**config.mk**
```make
export PLATFORM = ihp-sg13g2
export DESIGN_NAME = bpsk_symbol_serializer_flat
export DESIGN_NICKNAME = d
export VERILOG_FILES = /design/src/rtl/bpsk_symbol_serializer_if.sv /design/src/rtl/bpsk_symbol_serializer.sv /design/src/flat_wrapper.sv
export SDC_FILE = /design/constraint.sdc
export NUM_CORES = 1
export LEC_CHECK = 0
export ABC_AREA = 1
export BUFFER_PORTS_ARGS = -buffer_cell sg13g2_buf_2
export CORE_MARGIN = 35
export CORE_UTILIZATION = 60
export DETAILED_ROUTE_END_ITERATION = 8
export PLACE_DENSITY_LB_ADDON = 0.08
export SYNTH_ARGS = -nofsm -noshare
export SYNTH_HDL_FRONTEND = slang
export SYNTH_SLANG_ARGS = --single-unit
```
**constraint.sdc**
```tcl
create_clock -name clk -period 2.3 [get_ports clk]
set_input_delay 0 -clock clk [delete_from_list [all_inputs] [get_ports clk]]
set_output_delay 0 -clock clk [all_outputs]
set_load 0.05 [all_outputs]
```
**src/rtl/bpsk_symbol_serializer_if.sv**
```systemverilog
// Byte-in / symbol-out bus between a byte source and the BPSK symbol serializer.
interface bpsk_symbol_serializer_if;
  logic [7:0] data_in;
  logic       data_valid;
  logic       data_ready;
  logic       phase;
  logic       sym_strobe;
  logic       busy;

  modport master (
    output data_in, data_valid,
    input  data_ready, phase, sym_strobe, busy
  );

  modport slave (
    input  data_in, data_valid,
    output data_ready, phase, sym_strobe, busy
  );
endinterface

```
**src/rtl/bpsk_symbol_serializer.sv**
```systemverilog
// Serializes bytes MSB first into BPSK phase symbols of SPS clock cycles each,
// with a one-byte holding register so consecutive bytes stream without gaps.
module bpsk_symbol_serializer #(
  parameter int unsigned SPS  = 10,
  parameter bit          DIFF = 1'b1
) (
  input  logic                      clk,
  input  logic                      rst_n,
  bpsk_symbol_serializer_if.slave   bus
);

  localparam int unsigned CNT_W = (SPS > 1) ? $clog2(SPS) : 1;
  localparam logic [CNT_W-1:0] CNT_MAX = CNT_W'(SPS - 1);

  typedef enum logic {IDLE, SEND} state_e;

  state_e           state_q, state_d;
  logic [CNT_W-1:0] cnt_q, cnt_d;
  logic [2:0]       idx_q, idx_d;
  logic [7:0]       shift_q, shift_d;
  logic [7:0]       hold_q, hold_d;
  logic             full_q, full_d;
  logic             phase_q, phase_d;
  logic             strobe_q, strobe_d;
  logic             busy_q, busy_d;
  logic             data_ready_q, data_ready_d;

  logic accept;
  logic sym_end;
  logic byte_end;
  logic new_sym;
  logic nbit;

  assign accept   = bus.data_valid & data_ready_q;
  assign sym_end  = (cnt_q == CNT_MAX);
  assign byte_end = sym_end & (idx_q == 3'd0);

  // Next-state, datapath and output decode
  always_comb begin
    state_d  = state_q;
    cnt_d    = cnt_q;
    idx_d    = idx_q;
    shift_d  = shift_q;
    hold_d   = hold_q;
    full_d   = full_q;
    phase_d  = phase_q;
    strobe_d = 1'b0;
    new_sym  = 1'b0;
    nbit     = 1'b0;

    case (state_q)
      IDLE: begin
        cnt_d = '0;
        if (accept) begin
          shift_d = bus.data_in;
          idx_d   = 3'd7;
          nbit    = bus.data_in[7];
          new_sym = 1'b1;
          state_d = SEND;
        end
      end
      SEND: begin
        cnt_d = sym_end ? '0 : CNT_W'(cnt_q + 1'b1);
        if (sym_end) begin
          if (idx_q != 3'd0) begin
            shift_d = {shift_q[6:0], 1'b0};
            idx_d   = idx_q - 3'd1;
            nbit    = shift_q[6];
            new_sym = 1'b1;
          end else if (full_q) begin
            shift_d = hold_q;
            full_d  = 1'b0;
            idx_d   = 3'd7;
            nbit    = hold_q[7];
            new_sym = 1'b1;
          end else if (accept) begin
            // Empty holding register at the boundary: bypass straight to the shifter
            shift_d = bus.data_in;
            idx_d   = 3'd7;
            nbit    = bus.data_in[7];
            new_sym = 1'b1;
          end else begin
            state_d = IDLE;
          end
        end
        if (accept && !byte_end) begin
          hold_d = bus.data_in;
          full_d = 1'b1;
        end
      end
      default: state_d = IDLE;
    endcase

    if (new_sym) begin
      strobe_d = 1'b1;
      phase_d  = DIFF ? (phase_q ^ nbit) : nbit;
    end

    busy_d       = (state_d == SEND);
    data_ready_d = ~full_d;
  end

  always_ff @(posedge clk) begin
    if (!rst_n) begin
      state_q      <= IDLE;
      cnt_q        <= '0;
      idx_q        <= 3'd0;
      shift_q      <= 8'd0;
      hold_q       <= 8'd0;
      full_q       <= 1'b0;
      phase_q      <= 1'b0;
      strobe_q     <= 1'b0;
      busy_q       <= 1'b0;
      data_ready_q <= 1'b0;
    end else begin
      state_q      <= state_d;
      cnt_q        <= cnt_d;
      idx_q        <= idx_d;
      shift_q      <= shift_d;
      hold_q       <= hold_d;
      full_q       <= full_d;
      phase_q      <= phase_d;
      strobe_q     <= strobe_d;
      busy_q       <= busy_d;
      data_ready_q <= data_ready_d;
    end
  end

  assign bus.data_ready = data_ready_q;
  assign bus.phase      = phase_q;
  assign bus.sym_strobe = strobe_q;
  assign bus.busy       = busy_q;

endmodule

```
**src/flat_wrapper.sv**
```systemverilog
// flat-port wrapper written by rule: the top's interface ports become plain ports
module bpsk_symbol_serializer_flat 
#(
  parameter int unsigned SPS  = 10,
  parameter bit          DIFF = 1'b1
)
  (clk, rst_n, bus_data_in, bus_data_valid, bus_data_ready, bus_phase, bus_sym_strobe, bus_busy);
  bpsk_symbol_serializer_if bus_i ();
  input  logic clk;
  input  logic rst_n;
  input wire logic [$bits(bus_i.data_in)-1:0] bus_data_in;
  input wire logic [$bits(bus_i.data_valid)-1:0] bus_data_valid;
  output wire logic [$bits(bus_i.data_ready)-1:0] bus_data_ready;
  output wire logic [$bits(bus_i.phase)-1:0] bus_phase;
  output wire logic [$bits(bus_i.sym_strobe)-1:0] bus_sym_strobe;
  output wire logic [$bits(bus_i.busy)-1:0] bus_busy;
  assign bus_i.data_in = bus_data_in;
  assign bus_i.data_valid = bus_data_valid;
  assign bus_data_ready = bus_i.data_ready;
  assign bus_phase = bus_i.phase;
  assign bus_sym_strobe = bus_i.sym_strobe;
  assign bus_busy = bus_i.busy;
  bpsk_symbol_serializer #(.SPS(SPS), .DIFF(DIFF)) u_core (.clk(clk), .rst_n(rst_n), .bus(bus_i));
endmodule
```
After elaboration in Yosys (flattened, before gate mapping)
Index checks and enable logic that the tools add are counted.
{ "op_classes": {"add_sub_neg": 2, "eq_ne": 2, "n_mux": 29, "bitwise_logic": 5, "n_reduce_logical": 5} }
{ "op_table": {"columns": ["operator", "n"], "rows": [
  ["2-to-1 mux 8 bit", 4],
  ["one-hot mux 8 bit (2 select lines)", 1],
  ["2-to-1 mux 1 bit", 14],
  ["2-to-1 mux 3 bit", 4],
  ["one-hot mux 4 bit (2 select lines)", 1],
  ["one-hot mux 1 bit (2 select lines)", 3],
  ["one-hot mux 3 bit (2 select lines)", 1],
  ["adder 4 x 1 -> 4 bit (second input constant)", 1],
  ["== test 4 bit (second input constant)", 1],
  ["2-to-1 mux 4 bit", 1],
  ["logical NOT 3 bit", 1],
  ["nonzero test 3 bit", 1],
  ["subtractor 3 x 1 -> 3 bit (second input constant)", 1],
  ["bitwise AND 1 bit", 2],
  ["inequality test 2 bit (second input constant)", 1],
  ["NOT 1 bit", 2],
  ["AND reduction 2 bit", 1],
  ["logical AND 1 bit", 1],
  ["logical NOT 1 bit", 1],
  ["bitwise XOR 1 bit", 1]
]} }
{ "word_totals": {"regBits": 28, "output_inout_bits": 4, "wordCells": 52} }

Longest topological paths before layout
{ "logic_depth": {"word_depth": 7, "mapped_depth": 9, "ltp_nobuf": 9} }

Worst setup path before layout
OpenSTA, ideal clock, no wires.
{ "synth_timing": {"path_type": "register -> register", "from": "register u_core.state_q", "to": "register u_core.shift_q[1]", "t_arrival_ps": 991, "t_required_ps": 2174, "slack_ps": 1183, "stages_incl_launch_ff": 10, "synth_period_minus_slack_ps": 1117, "path_cell_list": "dfrbpq_1 > buf_2 > nand2_1 > inv_1 > nand2_1 > nor2b_1 > nor2_1 > nand2_1 > nand2_1 > a21oi_1"} }
{ "synth_between": {"elab_chain_cells": 2, "elab_cells_between_ends": 3} }
{ "synth_lines": {"columns": ["element", "line", "rtl"], "rows": [
  ["start, declared", "bpsk_symbol_serializer.sv:17", "state_e state_q, state_d;"],
  ["start signal, assigned", "bpsk_symbol_serializer.sv:116", "state_q <= state_d;"],
  ["NOT 1 bit", "bpsk_symbol_serializer.sv:51", "case (state_q)"],
  ["one-hot mux 8 bit (2 select lines)", "bpsk_symbol_serializer.sv:51", null],
  ["end signal, assigned", "bpsk_symbol_serializer.sv:119", "shift_q <= shift_d;"],
  ["end, declared", "bpsk_symbol_serializer.sv:20", "logic [7:0] shift_q, shift_d;"]
]} }
Several ways; a longest one is shown, not always the timed one.
A chain may end at the register's enable or synchronous reset.

Final worst setup path
{ "layout_timing": {"from": "register u_core.idx_q[0]", "to": "register u_core.shift_q[3]"} }
{ "layout_between": {"elab_chain_cells": 4} }
{ "layout_lines": {"columns": ["element", "line", "rtl"], "rows": [
  ["start, declared", "bpsk_symbol_serializer.sv:19", "logic [2:0] idx_q, idx_d;"],
  ["start signal, assigned", "bpsk_symbol_serializer.sv:118", "idx_q <= idx_d;"],
  ["nonzero test 3 bit", "bpsk_symbol_serializer.sv:65", "if (idx_q != 3'd0) begin"],
  ["2-to-1 mux 8 bit", "bpsk_symbol_serializer.sv:65", null],
  ["2-to-1 mux 8 bit", "bpsk_symbol_serializer.sv:64", "if (sym_end) begin"],
  ["one-hot mux 8 bit (2 select lines)", "bpsk_symbol_serializer.sv:51", null]
]} }
No other way between the ends. The select of a mux whose other input is x is not followed.

==> results.md <==
- The element type at the critical path end is a flip-flop.
- The global route total overflow is 0.
- The maximum buffer depth of the clock tree is 2.
- The H-tree depth is 2.
- By area, the combinational part of the netlist is dominated by simple AND/OR/NAND/NOR gates.
- The top cell types in the final layout, fill and taps aside, are 40 x nand2_1, 31 x nor2_1, 27 x dfrbpq_1, 27 x tiehi, 23 x nor2b_1.
- The part of the cycle the worst path needs is 59.2%.
- The area of the mapped netlist is 2650 um^2.
- The number of diodes added for antenna fixing is 0.
- From left edge to right edge, the die measures 137 um.
- The worst slew margin relative to its limit is 87.6%.
- TritonCTS built the clock tree.
- Data on the critical path arrives at its endpoint at 1430 ps.
- The setup TNS is 0 ps.
- The total die area is 18600 um^2.
- The simple logic cell fraction of the synthesized area is 36.6%.
- The final-report hold violation count is 0.
- The post-route netlist has 9.96% of its cells at a drive strength greater than 1.
- Power comes to 1040 uW.
- Buffers placed on the I/O ports in this run total 14.
- The layout overhead on the synthesized area is 19.7%.
- Global routing used 3.52% of the available tracks.
- After synthesis, flip-flops and latches occupy 49.8% of the total area.
- The initial detailed-routing violation count is 76.
- Sorting the synthesized cells by area gives the leading types as dfrbpq_1 50%, nand2_1 11%, nor2_1 8.5%, nor2b_1 7.9%, a21oi_1 5.1%.
- The worst path in the final design needs a cycle of 1360 ps, including I/O delays and setup.
- Setup violations remaining at the end of the flow were counted as 0.
- Of all cell types, the one taking the most synthesized area is dfrbpq_1.
- The vertical die dimension is 137 um.
- The detailed-route DRC error count is 0.
- The startpoint kind of the worst setup timing path is a flip-flop.
- The number of placement rows is 16.
- The routed wire length is 4.66 mm.
- Dividing the detail-routed wire length by the instance count gives 18.5 um.
- The combined area of the multi-input logic cells is 1190 um^2.
- The number of buffers inserted during clock tree synthesis is 5.
- The first TritonRoute pass finished after 4 iterations.
- The tap cell count is 0.
- The buffer type at the clock tree root is buf_2.
- The worst hold-check path type is input port to flip-flop.
- For the pin with the worst max-slew slack, the measured transition is 312 ps.
- The fraction of post-synthesis cell area in the top cell type by area is 49.8%.
- The cell count after synthesis came out at 193.
- The peak ir drop on the vdd network is 0.00288 V.
- Setup repair after global routing left no endpoint under its margin.
- Hold repair after CTS inserted 8 buffers.
- The count of pins on the block boundary is 15.
- After clock tree synthesis, the setup repair step added 0 buffers.
- Clock skew on the completed layout was measured at 12.0 ps.
- The final non-filler cell area is 3180 um^2.
- The most common library cell in the layout ignoring fill and taps is nand2_1.
- After detailed placement, the total cell area comes to 3000 um^2.
- After clock tree synthesis, the repair step resized 0 gates.
- The share of cell area taken by muxes after synthesis is 0%.
- The effective utilization at floorplan is 66.3%.
- Detailed placement finished with a half-perimeter wire length of 3.81 mm.
- The clock insertion delay at the later pin of the skew report is 200 ps.
- The area occupied by registers is 1320 um^2.
- Dividing the synthesized area by the synthesized cell count gives 13.8 um^2.
- The initial antenna violation count is 0.
- The final standard cell utilization of the core is 79.3%.
- The tightest hold path in the finished design has a slack of 6.71 ps.
- For this design the ratio of total power to cell area is 328 nW/um^2.
- The final route contains 1315 vias.
- The largest driver fanout on the critical path is 8.
- The logic depth of the worst register-to-register path is 8.
- The tree built by TritonCTS fans out to 27 sinks.
- The number of vias per cell is 5.24.
- The fill cell total of the finished layout is 187.
- For this run, the number of Yosys warnings is 1.
- The class of the most critical setup path is flip-flop to flip-flop.
- The routability congestion estimate is 0.490.
- Along the worst hold path, the cell count comes to 3.
- Max-cap violations in this run came to 0.
- The number of max-fanout violations in the final report came to 0.
- Entering global routing, the biggest net connects 9 pins.
- The required time reported for the critical path endpoint is 2370 ps.
- The global-route wire length before repair is 7.52 mm.
- The via count of the first global-routing pass is 1313.
- In this run, distinct cell masters in the synthesized netlist total 20.
- The number of pins exceeding their max-slew limit in the final report is 0.
- The maximum clock rate is 734 MHz.
- The remaining antenna violation count after routing is 0.
- The final-stage net count is 263.
- The core region is 4010 um^2.
- Summing the areas of all compound-gate instances in the mapped netlist gives 7.72% of the synthesized area.
- The synthesized flop and latch total is 27.
- The register clock-pin slew on the reported worst setup and hold paths is 80 ps.
- For this design the static power due to leakage is 0.0661 uW.
- The flow ran to the end, and the final reports show no timing, DRC or antenna violations.
- Of the total synthesized cell area, the portion taken by XOR and XNOR cells is 0.547%.
path summary, 6_finish.rpt:
kind / start / to / slack [ps]
worst min-delay path: bus_data_in[5] / u_core.hold_q[5] / 7
worst max-delay path: u_core.idx_q[0] / u_core.shift_q[3] / 940
worst min register to register: u_core.cnt_q[0] / u_core.cnt_q[0] / 320
worst max register to register: u_core.idx_q[0] / u_core.shift_q[3] / 940
logic make-up (layout without fill, tap and decap cells):
logic type | Yosys count | in the layout
other cells | 1 | 27
buf+inv | 22 | 54
simple gates | 120 | 120
flops | 27 | 27
xor+xnor | 1 | 1
compound gates | 22 | 22
layout make-up:
class	count	share of cell area [%]
sequential	27	41.6
multi-input combinational	143	37.5
timing repair buffer	30	9.94
tie	27	6.17
inverter	18	3.14
clock buffer	5	1.43
clock inverter	1	0.171
through the flow:
step                setup WS (ps)  cells
finish                        938    251
global route                  851    251
CTS                           966    251
detailed placement           1000    237
global placement             1090    237
floorplan                    1180    219
worst max-delay path, cell delays in order (launching register included):
cell and delay, ps:
dfrbpq_1 230, nor2_2 100, nand2_2 80, nand2_2 50
buf_1 170, nand2_2 90, o21ai_1 280, nand2_1 120
a21oi_1 100
where the power goes:
part / internal [uW] / switching, uW
clock network: 45.3 / 94.5
logic: 74.5 / 122
registers: 688 / 18.7
total: 808 / 235
per-layer routing:
layer / share of wire (%) / track usage, % / up-vias / routed length, um
Metal1: - / - / 718 / -
Metal2: 53 / 8.27 / 564 / 2450
Metal3: 45 / 6.04 / 33 / 2080
Metal4: 2.6 / 0 / 0 / 123
Metal5: 0 / 0 / - / 0
synthesized netlist by cell type:
cell type and instances:
a21oi_2 1, buf_2 2, nand4_1 1, inv_1 17, nor2b_1 23, buf_1 2
nand3_1 6, nand2_1 40, o21ai_1 6, a21oi_1 15, tiehi 1, nor2_1 31
xnor2_1 1, nor2_2 1, dfrbpq_1 27, and3_1 1, nand2b_1 2, inv_2 1
nand2_2 3, nor3_1 12
state kept, by name, indices dropped and copies added (netlist names):
| signal | count |
|---|---|
| u_core.bus.data_ready | 1 |
| u_core.bus.sym_strobe | 1 |
| u_core.cnt_q | 4 |
| u_core.idx_q | 3 |
| u_core.full_q | 1 |
| u_core.shift_q | 7 |
| u_core.state_q | 1 |
| u_core.hold_q | 8 |
| u_core.bus.phase | 1 |
Power figures use the tool's default switching activity.
